`src/rtl/rgmii_tx_formatter.sv`:
```
// RGMII transmit formatter: MAC byte stream to ODDR rise/fall words {tx_ctl, txd[3:0]}.
// Define RGMII_TX_PREAMBLE_EN to generate the 7x0x55 + 0xD5 preamble/SFD in hardware.
module rgmii_tx_formatter #(
    parameter int DATA_WIDTH = 5,
    parameter int IFG_BYTES  = 12
) (
    input  logic                  clk,
    input  logic                  reset_n,
    input  logic [7:0]            s_tx_data,
    input  logic                  s_tx_valid,
    input  logic                  s_tx_last,
    output logic                  s_tx_ready,
    input  logic [1:0]            link_speed,
    output logic [DATA_WIDTH-1:0] o_d1,
    output logic [DATA_WIDTH-1:0] o_d2,
    output logic                  o_busy
);

    localparam int               CNT_W         = $clog2(2 * IFG_BYTES + 1);
    localparam logic [CNT_W-1:0] IFG_LOAD_1G   = CNT_W'(IFG_BYTES - 1);
    localparam logic [CNT_W-1:0] IFG_LOAD_SLOW = CNT_W'(2 * IFG_BYTES - 1);

`ifdef RGMII_TX_PREAMBLE_EN
    localparam logic IDLE_READY = 1'b0;
`else
    localparam logic IDLE_READY = 1'b1;
`endif

    typedef logic [DATA_WIDTH-1:0] word_t;

    typedef enum logic [2:0] {
        IDLE,
        DATA,
        ERR,
        DRAIN,
`ifdef RGMII_TX_PREAMBLE_EN
        PREAMBLE,
`endif
        IFG
    } state_t;

    state_t           state;
    logic             speed_1g;
    logic [3:0]       hi_nib;
    logic             nib_phase;
    logic             last_pending;
    logic [CNT_W-1:0] ifg_cnt;
    logic             link_1g;
    logic             frame_1g;
    logic             data_take;

    function automatic word_t mk_word(input logic ctl, input logic [3:0] nib);
        word_t w;
        w                 = '0;
        w[DATA_WIDTH-1]   = ctl;
        w[3:0]            = nib;
        return w;
    endfunction

    // Speed is latched at frame start; only IDLE looks at the live link_speed.
    assign link_1g  = (link_speed == 2'b10) || (link_speed == 2'b11);
    assign frame_1g = (state == IDLE) ? link_1g : speed_1g;

`ifdef RGMII_TX_PREAMBLE_EN
    logic [3:0] pre_idx;
    logic       pre_final;

    assign pre_final = speed_1g ? (pre_idx == 4'd7) : (pre_idx == 4'd15);
    assign data_take = s_tx_valid && s_tx_ready && (state == DATA);
`else
    assign data_take = s_tx_valid && s_tx_ready && (state == IDLE || state == DATA);
`endif

    // NOTE: every register here uses non-blocking assignment so all outputs update together on the edge.
    always_ff @(posedge clk or negedge reset_n) begin
        if (!reset_n) begin
            state        <= IDLE;
            s_tx_ready   <= 1'b0;
            o_d1         <= '0;
            o_d2         <= '0;
            o_busy       <= 1'b0;
            speed_1g     <= 1'b0;
            hi_nib       <= 4'h0;
            nib_phase    <= 1'b0;
            last_pending <= 1'b0;
            ifg_cnt      <= '0;
`ifdef RGMII_TX_PREAMBLE_EN
            pre_idx      <= 4'd0;
`endif
        end else if (data_take) begin
            o_busy   <= 1'b1;
            speed_1g <= frame_1g;
            o_d1     <= mk_word(1'b1, s_tx_data[3:0]);
            if (frame_1g) begin
                o_d2 <= mk_word(1'b1, s_tx_data[7:4]);
                if (s_tx_last) begin
                    state      <= IFG;
                    ifg_cnt    <= IFG_LOAD_1G;
                    s_tx_ready <= 1'b0;
                end else begin
                    state <= DATA;
                end
            end else begin
                // Low nibble now, high nibble next cycle; ready reopens with the high nibble.
                o_d2         <= mk_word(1'b1, s_tx_data[3:0]);
                hi_nib       <= s_tx_data[7:4];
                nib_phase    <= 1'b1;
                last_pending <= s_tx_last;
                s_tx_ready   <= 1'b0;
                state        <= DATA;
            end
        end else begin
            case (state)
                IDLE: begin
                    o_d1       <= '0;
                    o_d2       <= '0;
                    o_busy     <= 1'b0;
                    s_tx_ready <= IDLE_READY;
`ifdef RGMII_TX_PREAMBLE_EN
                    if (s_tx_valid) begin
                        state    <= PREAMBLE;
                        speed_1g <= link_1g;
                        o_busy   <= 1'b1;
                        o_d1     <= mk_word(1'b1, 4'h5);
                        o_d2     <= mk_word(1'b1, 4'h5);
                        pre_idx  <= 4'd1;
                    end
`endif
                end

`ifdef RGMII_TX_PREAMBLE_EN
                PREAMBLE: begin
                    o_d1 <= mk_word(1'b1, (pre_final && !speed_1g) ? 4'hD : 4'h5);
                    o_d2 <= mk_word(1'b1, pre_final ? 4'hD : 4'h5);
                    if (pre_final) begin
                        state      <= DATA;
                        nib_phase  <= 1'b0;
                        s_tx_ready <= 1'b1;
                    end else begin
                        pre_idx <= pre_idx + 4'd1;
                    end
                end
`endif

                DATA: begin
                    if (nib_phase) begin
                        o_d1      <= mk_word(1'b1, hi_nib);
                        o_d2      <= mk_word(1'b1, hi_nib);
                        nib_phase <= 1'b0;
                        if (last_pending) begin
                            state      <= IFG;
                            ifg_cnt    <= IFG_LOAD_SLOW;
                            s_tx_ready <= 1'b0;
                        end else begin
                            s_tx_ready <= 1'b1;
                        end
                    end else begin
                        // A slot was open and the MAC offered nothing: flag TX_ER once.
                        o_d1 <= mk_word(1'b1, 4'h0);
                        o_d2 <= mk_word(1'b0, 4'h0);
                        if (speed_1g) begin
                            state <= DRAIN;
                        end else begin
                            state      <= ERR;
                            s_tx_ready <= 1'b0;
                        end
                    end
                end

                ERR: begin
                    o_d1       <= mk_word(1'b1, 4'h0);
                    o_d2       <= mk_word(1'b0, 4'h0);
                    state      <= DRAIN;
                    s_tx_ready <= 1'b1;
                end

                DRAIN: begin
                    o_d1       <= '0;
                    o_d2       <= '0;
                    s_tx_ready <= 1'b1;
                    if (s_tx_valid && s_tx_ready && s_tx_last) begin
                        state      <= IFG;
                        ifg_cnt    <= speed_1g ? IFG_LOAD_1G : IFG_LOAD_SLOW;
                        s_tx_ready <= 1'b0;
                    end
                end

                IFG: begin
                    o_d1       <= '0;
                    o_d2       <= '0;
                    s_tx_ready <= 1'b0;
                    if (ifg_cnt == '0) begin
                        state      <= IDLE;
                        o_busy     <= 1'b0;
                        s_tx_ready <= IDLE_READY;
                    end else begin
                        ifg_cnt <= ifg_cnt - CNT_W'(1);
                    end
                end

                default: begin
                    state      <= IDLE;
                    o_d1       <= '0;
                    o_d2       <= '0;
                    o_busy     <= 1'b0;
                    s_tx_ready <= 1'b0;
                end
            endcase
        end
    end

endmodule

```
`config.mk`:
```
export PLATFORM = asap7
export DESIGN_NAME = rgmii_tx_formatter
export DESIGN_NICKNAME = d
export VERILOG_FILES = /design/src/rtl/rgmii_tx_formatter.sv
export SDC_FILE = /design/constraint.sdc
export NUM_CORES = 1
export LEC_CHECK = 0
export BUFFER_PORTS_ARGS = -buffer_cell BUFx2_ASAP7_75t_R
export CORE_MARGIN = 2
export CORE_UTILIZATION = 35
export CORNER = BC
export CTS_CLUSTER_DIAMETER = 8
export DETAILED_ROUTE_END_ITERATION = 8
export GPL_TIMING_DRIVEN = 1
export PLACE_DENSITY = 0.67
export SYNTH_ARGS = -nofsm -noshare
export SYNTH_HDL_FRONTEND = slang
export SYNTH_SLANG_ARGS = --single-unit
```
`constraint.sdc`:
```
# times in ps, capacitances in fF
create_clock -name clk -period 335 [get_ports clk]
set_input_delay 0 -clock clk [delete_from_list [all_inputs] [get_ports clk]]
set_output_delay 0 -clock clk [all_outputs]
set_load 5 [all_outputs]
```
Yosys cells after proc, flatten, opt, wreduce, memory -nomap -nowiden
Index checks and enable logic that the tools add are counted.
{"block": "op_classes", "add_sub_neg": 1, "n_eq_ne": 19, "muxes": 41, "n_bitwise": 1, "n_reduce_logical": 17}
{"cell": "two-way mux 5 bit", "n": 12}
{"cell": "two-way mux 3 bit", "n": 7}
{"cell": "inequality test 3 bit, second input constant", "n": 6}
{"cell": "two-way mux 1 bit", "n": 15}
{"cell": "case mux 3 bit (5 select lines)", "n": 1}
{"cell": "case mux 5 bit (3 select lines)", "n": 1}
{"cell": "case mux 5 bit (2 select lines)", "n": 1}
{"cell": "two-way mux 4 bit", "n": 2}
{"cell": "inequality test 2 bit, second input constant", "n": 4}
{"cell": "inequality test 4 bit, second input constant", "n": 2}
{"cell": "AND reduction 2 bit", "n": 4}
{"cell": "AND reduction 7 bit", "n": 1}
{"cell": "== test 3 x 2 -> 1 bit, second input constant", "n": 2}
{"cell": "logical NOT 5 bit", "n": 1}
{"cell": "subtractor 5 x 1 -> 5 bit, second input constant", "n": 1}
{"cell": "== test 2 bit, second input constant", "n": 2}
{"cell": "case mux 1 bit (4 select lines)", "n": 1}
{"cell": "AND reduction 4 bit", "n": 1}
{"cell": "nonzero test 4 bit", "n": 1}
{"cell": "== test 3 x 1 -> 1 bit, second input constant", "n": 1}
{"cell": "== test 3 bit, second input constant", "n": 1}
{"cell": "logical AND 1 bit", "n": 3}
{"cell": "logical NOT 3 bit", "n": 1}
{"cell": "OR reduction 3 bit", "n": 1}
{"cell": "6 further kinds", "n": 7}
{"block": "totals", "register_bits": 27, "in_bits": 14, "out_inout_bits": 12, "elab_cells": 89}

Depth between registers and ports, before layout
Gate-level depths: netlist of run 1.
{"block": "depth", "word_depth": 5, "mapped_depth": 7, "ltp_nobuf": 5}

Worst setup path after synthesis of run 1
Ideal clock, no wire load.
{"block": "synth_timing", "kind": "register to register", "startpoint": "reg state[1]", "endpoint": "reg hi_nib[0]", "setup_ps": 14.8, "t_arrival_ps": 179.6, "required_time_ps": 320.2, "path_slack_ps": 140.6, "path_stages_with_launch": 7, "n_path_buf": 1, "synth_period_minus_slack_ps": 194.4, "cell_sequence": "DFFASRHQNx1 AND3x1 OAI22x1 NOR2x2 BUFx3 NOR2x1 AO21x1"}
{"block": "synth_via", "elab_chain_cells": 4, "elab_cells_between_ends": 7, "cone_classes": "eq/ne: 1; mux: 1; bitwise: 1; reduce/logical: 4"}
{"element": "start, declared", "line": "42", "text": "state_t state;"}
{"element": "start signal, assigned", "line": "77", "text": "state <= IDLE;"}
{"element": "start signal, assigned", "line": "97", "text": "state <= IFG;"}
{"element": "start signal, assigned", "line": "101", "text": "state <= DATA;"}
{"element": "== test 3 x 1 -> 1 bit or logical NOT 3 bit (tied branches)", "line": "71, 62"}
{"element": "logical OR 1 bit or two-way mux 1 bit (tied branches)", "line": "71, 62"}
{"element": "logical AND 1 bit or NOT 1 bit (tied branches)"}
{"element": "AND reduction 2 bit (no source line) *"}
{"element": "end signal, assigned", "line": "106", "text": "hi_nib <= s_tx_data[7:4];"}
{"element": "end, declared", "line": "44", "text": "logic [3:0] hi_nib;"}
Mark *: on every way between the ends. The rest lies on a longest branch, timed or not.
A chain may end at the register's enable or synchronous reset.

Worst setup path in the final report of run 1
{"block": "layout_timing", "startpoint": "reg state[1]", "endpoint": "reg ifg_cnt[4]"}
{"block": "layout_via", "elab_chain_cells": 5, "elab_cells_between_ends": 17, "cone_classes": "eq/ne: 9; mux: 3; reduce/logical: 5"}
{"element": "== test 3 x 1 -> 1 bit or logical NOT 3 bit (tied branches)", "line": "71, 113, 62"}
{"element": "logical OR 1 bit", "line": "71", "text": "assign data_take = s_tx_valid && s_tx_ready && (state == IDLE || state == DATA);"}
{"element": "logical AND 1 bit", "line": "71"}
{"element": "inequality test 3 bit (no source line) (tied with other cells)"}
{"element": "AND reduction 7 bit (no source line)"}
{"element": "end signal, assigned", "line": "183", "text": "ifg_cnt <= speed_1g ? IFG_LOAD_1G : IFG_LOAD_SLOW;"}
{"element": "end signal, assigned", "line": "197", "text": "ifg_cnt <= ifg_cnt - CNT_W'(1);"}
{"element": "end, declared", "line": "47", "text": "logic [CNT_W-1:0] ifg_cnt;"}
Several ways; a longest one is shown, not always the timed one.

==> results of run 1 <==
[worst paths after layout]
| path | end | slack [ps] | cells after the start |
|---|---|---|---|
| setup / recovery | ifg_cnt[4] | 88 | 5 |
| hold / removal | last_pending | 3 | 5 |
| setup reg to reg | ifg_cnt[4] | 88 | 5 |
| hold reg to reg | ifg_cnt[4] | 43 | 1 |
| max in group asynchronous | ifg_cnt[3] | 308 | 4 |
| min in group asynchronous | o_d1[0] | 3 | 4 |
[registers in the layout, indices dropped and copies added (netlist names)]
name	flops
nib_phase	1
ifg_cnt	5
o_busy	1
o_d2	5
last_pending	1
s_tx_ready	1
hi_nib	4
o_d1	5
state	3
speed_1g	1
[worst min-delay path: stages]
cell                 delay, ps
BUFx2_ASAP7_75t_R           11
BUFx2_ASAP7_75t_R           14
BUFx2_ASAP7_75t_R           13
INVx1_ASAP7_75t_R            9
AOI21x1_ASAP7_75t_R          9
[area by class of cell]
class	count	area, um2
clock buffers	4	0.452
fillers	320	32.8
inverters	24	1.06
multi-input cells	103	10.6
flip-flops and latches	27	10.2
well taps	58	1.69
tie cells	27	1.18
repair buffers	56	4.11
[per-stage QoR]
stage | power [mW] | worst slack (ps) | hold WS, ps
after global placement | 0.617 | 96.4 | 16.1
after floorplan | 0.575 | 141 | -16.9
after global routing | 0.735 | 82.3 | 3.13
final | 0.708 | 88.5 | 2.75
after detailed placement | 0.619 | 95.8 | 16.2
after CTS | 0.708 | 93.0 | 2.26
[kinds of logic (layout without fill, tap and decap cells)]
group | count (synthesis) | in the layout
AOI/OAI and AO/OA | 50 | 50
buffers and inverters | 29 | 84
DFF | 27 | 27
other | 1 | 27
and+or+nand+nor | 53 | 53
[synthesized netlist by cell type (all sizes together)]
library cell,number
OA21,9
AND3,8
OA22,1
OR4,3
OR5,1
INV,24
NOR2,14
AOI21,5
AND4,1
AO32,7
AND2,8
AOI211,1
OR3,8
OAI21,2
BUF,5
OR2,2
TIEHI,1
NOR3,1
AO31,1
NAND2,7
AOI22,1
AO21,18
AO22,2
OA211,2
OAI22,1
DFFASRHQN,27
[routing by layer]
layer | vias to the layer above | track usage (%)
M1 | 684 | -
M2 | 957 | 9.35
M3 | 75 | 7.53
M4 | 16 | 0.809
M5 | 0 | 1.11
M6 | 0 | 0
M7 | - | 0
[power groups by stage]
stage	Combinational, mW	Sequential (mW)	Clock (mW)
final	0.411	0.227	0.0700
after global routing	0.430	0.231	0.0748
after CTS	0.410	0.227	0.0714
after detailed placement	0.389	0.230	0
after global placement	0.387	0.230	0
after floorplan	0.361	0.214	0
[what timing repair did]
action                                  4_1_cts  5_1_grt
setup buffers                                 0        0
endpoints found under the setup margin        0        0
hold endpoints to repair                     42        0
hold buffers                                 30        0
gates resized for setup                       0        0
==> flow_summary.toml, run 1 <==
[run_status]
run_status = "complete, no violations"

[logic_synthesis]
compound_cell_area_share_of_the_yosys_netlist_pct = 24.4
post_synth_instance_area_um2 = 22.5
synth_comb_area_leader = "compound AO/OA/AOI/OAI gates"
synth-warning-count = 1
synth.lib_cells_used.distinct = 34
synth-seq-area-share_pct = 45.4
synth-xor-area-share_pct = 0
yosys-top-cells-area = "DFFASRHQNx1_ASAP7_75t_R, AO21x1_ASAP7_75t_R, NOR2x1_ASAP7_75t_R"
simple_gate_area_share_of_the_yosys_netlist_pct = 22.8
synth_fa_ha_area_share_pct = 0
yosys.area.top_type_share_pct = 45.4
postSynthAreaPerCell_um2 = 0.141
ys_seq_elements = 27
synth_area_leader = "DFFASRHQNx1_ASAP7_75t_R"
postSynthCellCount = 160

[power]
power.net_switching_mw = 0.303
p_int_mw = 0.405
power_leakage_nw = 14.0
p_per_area_nw_per_um2 = 24100
clock_power_share_pct = 9.9
switching_share_pct = 42.8
vdd_ir_drop_max_mv = 5.54
seqPwrFrac_pct = 32.1
power.share.combinational_pct = 58.0

[layout]
layout_commonest_cell = "BUFx2_ASAP7_75t_R"
finish.instance_area_um2 = 29.4
utilization_pct = 47.3
instances_no_fill = 299
nNetsFinal = 256
area_growth_syn_to_layout_pct = 30.4
antennaDiodeCount = 0
post_route_cells_drive_above_1_share_pct = 38.6
layout_common_cells = "BUFx2_ASAP7_75t_R, DFFASRHQNx1_ASAP7_75t_R, TIEHIx1_ASAP7_75t_R"

[sta]
finalClockSkew_ps = 3.78
final_min_period_over_clock_period_pct = 73.6
final-setup-viol-count = 0
tns_ps = 0
grt_setup_unrepaired = "false"
slew_headroom_pct = 72.0
slew_violations = 0
worst_slew_pin_slew_ps = 89.7
final_hold_violating_endpoints = 0
achievable-frequency_mhz = 4060
finalCriticalPeriod_ps = 247

[route]
wire_per_inst_um = 1.49
highest-signal-layer = "M5"
drt.antenna.violating_nets = 0
wl_m4_um = 25
firstDrtPassIters = 2
m2_layer_wirelength_in_the_final_routing_um = 188
route.final.wire_length_um = 445
vias_per_cell = 5.79
wl_m3_um = 214
vias = 1732
drc_errors = 0
detail_route.iter0.violations = 20

[place]
post_place_cells = 265
place_hpwl_um = 322
io_buffer_count = 24
dpl_cell_area_um2 = 26.7
place.gp.congestion = 0.534

[floorplanning]
die_area_um2 = 145
fp-row-count = 29
floorplan.core_area_um2 = 62.2
io_pins = 26
die_width_um = 12.0
die_h_um = 12.0
initial_utilization_pct = 36.2

[clock_tree]
cts_inserted_buffers = 3
cts_tree = "done"
clock_latency_on_the_worst_skew_pair_ps = 38
cts.clk_slew.worst_paths_ps = 34
clock_tree.buffer_depth = 2
ctsHtreeMaxLevel = 1
cts.sink_count = 27
cts-root-buf = "BUFx2_ASAP7_75t_R"

[global_routing]
largest_net_degree_at_the_start_of_global_routing = 28
overflow = 0
number_of_global_route_vias_before_repair = 1647
grt_use_total_pct = 3.88
grt_first_pass_wirelength_um = 775

[worst_setup_path]
cp-startpoint = "state[1]"
critical_path_class = "flip-flop to flip-flop"
setup.worst_path.start_class = "flip-flop"
worst_ep_arrival_time_ps = 274
timing.critical_path.max_delay_family = "simple AND/OR/NAND/NOR gates"
crit_path_max_fanout = 14
crit_chain = "NAND2x2, OAI22x1, NOR2x2, OR4x2, AOI22x1"
critPathMaxStageDelay_ps = 76
crit_slowest_cell = "DFFASRHQNx1_ASAP7_75t_R"
worst-endpoint-required_ps = 362
endpoint_kind = "flip-flop"
worst_r2r_start = "state[1]"
worstPathBufferInverterCount = 0

[flow_run]
max-cap-violations = 0

[worst_hold_path]
min_path_type = "input port to flip-flop"
holdCritStartpoint = "s_tx_last"
(Power assumes the default switching activity.)
==> run 2: changes to the inputs <==
--- a/config.mk
+++ b/config.mk
@@ -12,7 +12,7 @@
 export CTS_CLUSTER_DIAMETER = 8
 export DETAILED_ROUTE_END_ITERATION = 8
 export GPL_TIMING_DRIVEN = 1
-export PLACE_DENSITY = 0.67
+export PLACE_DENSITY = 0.69
 export SYNTH_ARGS = -nofsm -noshare
 export SYNTH_HDL_FRONTEND = slang
 export SYNTH_SLANG_ARGS = --single-unit
==> constraint.sdc (replaced) <==
# times in ps, capacitances in fF
create_clock -name clk -period 220 [get_ports clk]
set_input_delay 0 -clock clk [delete_from_list [all_inputs] [get_ports clk]]
set_output_delay 0 -clock clk [all_outputs]
set_load 5 [all_outputs]
==> flow_summary.toml, run 2 (synthesis results as in run 1) <==
[global_routing]
overflow = 0
grt_first_pass_wirelength_um = 750
largest_net_degree_at_the_start_of_global_routing = 28
number_of_global_route_vias_before_repair = 1618
grt_use_total_pct = 3.82

[route]
detail_route.iter0.violations = 28
vias = 1713
drt.antenna.violating_nets = 0
route.final.wire_length_um = 440
firstDrtPassIters = 2
drc_errors = 0
wire_per_inst_um = 1.45
vias_per_cell = 5.65

[power]
power_leakage_nw = 14.3
vdd_ir_drop_max_mv = 6.25
power.share.combinational_pct = 62.5
seqPwrFrac_pct = 29.9
p_per_area_nw_per_um2 = 36000
switching_share_pct = 43.5
clock_power_share_pct = 7.7
power.net_switching_mw = 0.464
p_total_mw = 1.07
p_int_mw = 0.604

[sta]
slew_violations = 0
achievable-frequency_mhz = 4850
finalClockSkew_ps = 4.52
final_min_period_over_clock_period_pct = 93.7
grt_setup_unrepaired = "false"
slew_headroom_pct = 73.7
finalCriticalPeriod_ps = 206
final_hold_violating_endpoints = 0
worst_slew_pin_slew_ps = 84.3
tns_ps = 0
final-setup-viol-count = 0

[worst_setup_path]
setup.worst_path.start_class = "flip-flop"
worst_ep_arrival_time_ps = 232
crit_path_max_fanout = 14
critical_path_class = "flip-flop to flip-flop"
endpoint_kind = "flip-flop"
worst-endpoint-required_ps = 246

[clock_tree]
cts.sink_count = 27
clock_latency_on_the_worst_skew_pair_ps = 39
clock_tree.buffer_depth = 2
cts_tree = "done"
cts-root-buf = "BUFx2_ASAP7_75t_R"
cts.clk_slew.worst_paths_ps = 36
cts_inserted_buffers = 3
ctsHtreeMaxLevel = 1
post-cts-setup-buffers = 0

[place]
place.gp.congestion = 0.529
place_hpwl_um = 324
io_buffer_count = 24

[layout]
biggestRegsByFlops = "ifg_cnt: 5 flops, o_d1: 5 flops, o_d2: 5 flops"
antennaDiodeCount = 0
layout_common_cells = "BUFx2_ASAP7_75t_R, DFFASRHQNx1_ASAP7_75t_R, TIEHIx1_ASAP7_75t_R"
area_growth_syn_to_layout_pct = 31.6
nNetsFinal = 260
post_route_cells_drive_above_1_share_pct = 40.0
layout_commonest_cell = "BUFx2_ASAP7_75t_R"

[flow_run]
max-cap-violations = 0

[run_status]
run_status = "complete, no violations"

[floorplanning]
die_h_um = 12.0
die_width_um = 12.0
initial_utilization_pct = 36.2
floorplan.core_area_um2 = 62.2
fp-row-count = 29
io_pins = 26
die_area_um2 = 145

[worst_hold_path]
min_path_type = "input port to async pin"
==> run 2: cell types whose count changed in the layout (fill, tap and decap cells not counted) <==
cell / delta
OR3x2_ASAP7_75t_R: +1
BUFx6f_ASAP7_75t_R: +1
BUFx2_ASAP7_75t_R: +1
OR3x1_ASAP7_75t_R: -1
INVx4_ASAP7_75t_R: +1
BUFx3_ASAP7_75t_R: +2
BUFx12_ASAP7_75t_R: -1
==> run 2: metrics by stage <==
step / hold slack [ps] / cells / utilization [%] / area (um2) / worst slack [ps]
finish: 3.06 / 303 / 47.7 / 29.6 / 13.9
global route: 1.19 / 303 / 47.7 / 29.6 / 7.76
CTS: 0.0852 / 303 / 47.7 / 29.6 / 5.66
detailed placement: 16.0 / 268 / 43.5 / 27.1 / 23.1
global placement: 15.9 / 268 / 43.5 / 27.1 / 24.0
floorplan: -16.9 / 186 / - / 23.7 / 25.6
==> run 2: final cells by class <==
| type | instances | area (um2) |
|---|---|---|
| repair buffers | 60 | 4.51 |
| inverters | 24 | 1.06 |
| clock buffers | 3 | 0.219 |
| flip-flops and latches | 27 | 10.2 |
| multi-input cells | 103 | 10.7 |
| well taps | 58 | 1.69 |
| fillers | 320 | 32.5 |
| clock inverters | 1 | 0.0875 |
| tie cells | 27 | 1.18 |
==> run 2: worst max-delay path, cell delays in order, from the launching register on <==
cell and delay (ps):
DFFASRHQNx1_ASAP7_75t_R 47, BUFx6f_ASAP7_75t_R 20, NAND2x2_ASAP7_75t_R 15, OR3x2_ASAP7_75t_R 35, NOR2x2_ASAP7_75t_R 17, BUFx3_ASAP7_75t_R 25, AO21x1_ASAP7_75t_R 16, BUFx2_ASAP7_75t_R 13
==> run 2: power groups by stage <==
stage	Sequential, mW	Clock [mW]	Combinational [mW]
floorplan	0.326	0	0.550
global placement	0.324	0	0.632
detailed placement	0.325	0	0.636
CTS	0.319	0.0851	0.669
global route	0.323	0.0901	0.698
finish	0.319	0.0818	0.667
==> run 2: worst paths after layout <==
check | cells past startpoint | to | slack [ps] | startpoint
min in group clk | 5 | last_pending | 3 | s_tx_last
hold / removal | 4 | nib_phase | 3 | reset_n
hold reg to reg | 1 | ifg_cnt[4] | 42 | ifg_cnt[4]
setup / recovery | 7 | hi_nib[0] | 14 | state[1]
max in group asynchronous | 4 | ifg_cnt[1] | 195 | reset_n
setup reg to reg | 7 | hi_nib[0] | 14 | state[1]
==> run 2: timing repair <==
action                                 CTS  global route
endpoints found under the hold margin   46             0
gates resized for setup                  0             1
setup endpoints to repair                0             4
hold buffers                            31             0
==> run 2: per-layer routing <==
layer	part of all wire (%)	track usage [%]	wire [um]
M2	39	8.21	173
M3	48	7.53	212
M4	5.7	0.971	25
M5	6.4	1.91	28
M6	0	0	0
M7	0	0	0
==> run 3: changes to the inputs <==
==> constraint.sdc (replaced) <==
# times in ps, capacitances in fF
create_clock -name clk -period 220 [get_ports clk]
set_input_delay 33 -clock clk [delete_from_list [all_inputs] [get_ports clk]]
set_output_delay 33 -clock clk [all_outputs]
set_load 5 [all_outputs]
==> flow_summary.toml, run 3 (synthesis results as in run 1) <==
[worst_setup_path]
worst_ep_arrival_time_ps = 230
critPathMaxStageDelay_ps = 48
critical_path_class = "flip-flop to flip-flop"
worst-endpoint-required_ps = 245
endpoint_kind = "flip-flop"
crit_path_max_fanout = 14
crit_slowest_cell = "DFFASRHQNx1_ASAP7_75t_R"
setup.worst_path.start_class = "flip-flop"
crit_chain = "BUFx6f, NAND2x2, OR3x1, NOR2x2, BUFx3, NOR2x1, AO21x1"

[power]
power.net_switching_mw = 0.456
vdd_ir_drop_max_mv = 6.25
p_int_mw = 0.579
p_per_area_nw_per_um2 = 37800
p_total_mw = 1.03
switching_share_pct = 44.0
seqPwrFrac_pct = 30.8
power_leakage_nw = 12.8
power.share.combinational_pct = 61.4
clock_power_share_pct = 7.9

[route]
vias = 1575
firstDrtPassIters = 2
wire_per_inst_um = 1.49
m2_layer_wirelength_in_the_final_routing_um = 161
drt.antenna.violating_nets = 0
route.final.wire_length_um = 406
detail_route.iter0.violations = 36
drc_errors = 0
wl_m4_um = 24
vias_per_cell = 5.79
wl_m3_um = 197

[layout]
layout_common_cells = "BUFx2_ASAP7_75t_R, DFFASRHQNx1_ASAP7_75t_R, TIEHIx1_ASAP7_75t_R"
utilization_pct = 44.0
instances_no_fill = 272
area_growth_syn_to_layout_pct = 21.5
nNetsFinal = 229
finish.instance_area_um2 = 27.4
post_route_cells_drive_above_1_share_pct = 30.8
biggestRegsByFlops = "ifg_cnt: 5 flops, o_d1: 5 flops, o_d2: 5 flops"
antennaDiodeCount = 0

[clock_tree]
clock_tree.buffer_depth = 2
clock_latency_on_the_worst_skew_pair_ps = 39
cts_inserted_buffers = 3
cts.clk_slew.worst_paths_ps = 36
cts_tree = "done"
ctsHtreeMaxLevel = 1
post-cts-setup-buffers = 0
hold_buffers = 0
cts.repair.resized = 0
cts-root-buf = "BUFx2_ASAP7_75t_R"
cts.sink_count = 27

[sta]
final.hold.worst_slack_ps = 1.19
final_min_period_over_clock_period_pct = 93.3
achievable-frequency_mhz = 4870
worst_slew_pin_slew_ps = 84.3
grt_setup_unrepaired = "false"
finalWorstSetupSlack_ps = 14.8
slew_violations = 0
finalCriticalPeriod_ps = 205
slew_headroom_pct = 73.7
final_hold_violating_endpoints = 0
final-setup-viol-count = 0
finalClockSkew_ps = 5.06
tns_ps = 0

[floorplanning]
io_pins = 26
floorplan.core_area_um2 = 62.2
die_width_um = 12.0
initial_utilization_pct = 36.2
die_area_um2 = 145
fp-row-count = 29
die_h_um = 12.0

[place]
dpl_cell_area_um2 = 27.1
place_worst_setup_slack_ps = 22.8
post_place_cells = 268
place_hpwl_um = 326
place.gp.congestion = 0.527
io_buffer_count = 24

[global_routing]
largest_net_degree_at_the_start_of_global_routing = 28
number_of_global_route_vias_before_repair = 1498
grt_use_total_pct = 3.45
overflow = 0
grt_first_pass_wirelength_um = 677

[run_status]
run_status = "complete, no violations"

[flow_run]
max-cap-violations = 0

[worst_hold_path]
min_path_type = "input port to async pin"
[run 3: cell count changes in the layout (fill, tap and decap cells not counted), sizes merged]
cell / delta
BUF: -31
[run 3: cell type report]
class / count / area (um2)
Fill cell: 324 / 34.8
Multi-Input combinational cell: 103 / 10.6
Sequential cell: 27 / 10.2
Timing Repair Buffer: 29 / 2.25
Tap cell: 58 / 1.69
Tie cell: 27 / 1.18
Inverter: 24 / 1.06
Clock buffer: 3 / 0.219
Clock inverter: 1 / 0.0875
[run 3: final timing paths]
kind | startpoint | to | slack (ps) | cells after the start
setup / recovery | state[1] | hi_nib[0] | 15 | 7
max in group asynchronous | reset_n | ifg_cnt[1] | 197 | 1
min in group clk | s_tx_data[3] | o_d1[3] | 4 | 2
hold / removal | reset_n | o_d1[2] | 1 | 1
setup reg to reg | state[1] | hi_nib[0] | 15 | 7
hold reg to reg | ifg_cnt[4] | ifg_cnt[4] | 42 | 1
[run 3: power groups by stage]
stage / clock network [mW] / registers [mW] / logic [mW]
after floorplan: 0 / 0.326 / 0.550
after global placement: 0 / 0.324 / 0.631
after detailed placement: 0 / 0.325 / 0.636
after CTS: 0.0846 / 0.319 / 0.637
after global routing: 0.0895 / 0.323 / 0.664
final: 0.0814 / 0.318 / 0.635
[run 3: critical path: cells and delay by family (launching register included)]
kind / cells / cell delay, ps
buffers and inverters: 2 / 47
AOI/OAI and AO/OA: 1 / 13
DFF: 1 / 48
and+or+nand+nor: 4 / 79
[run 3: per-layer routing]
metal | up-vias | global-route usage, % | share of wire (%)
M7 | - | 0 | 0
M6 | 0 | 0 | 0
M5 | 0 | 1.50 | 5.7
M3 | 80 | 6.99 | 49
M1 | 630 | - | -
M4 | 17 | 0.944 | 5.9
M2 | 848 | 7.33 | 40
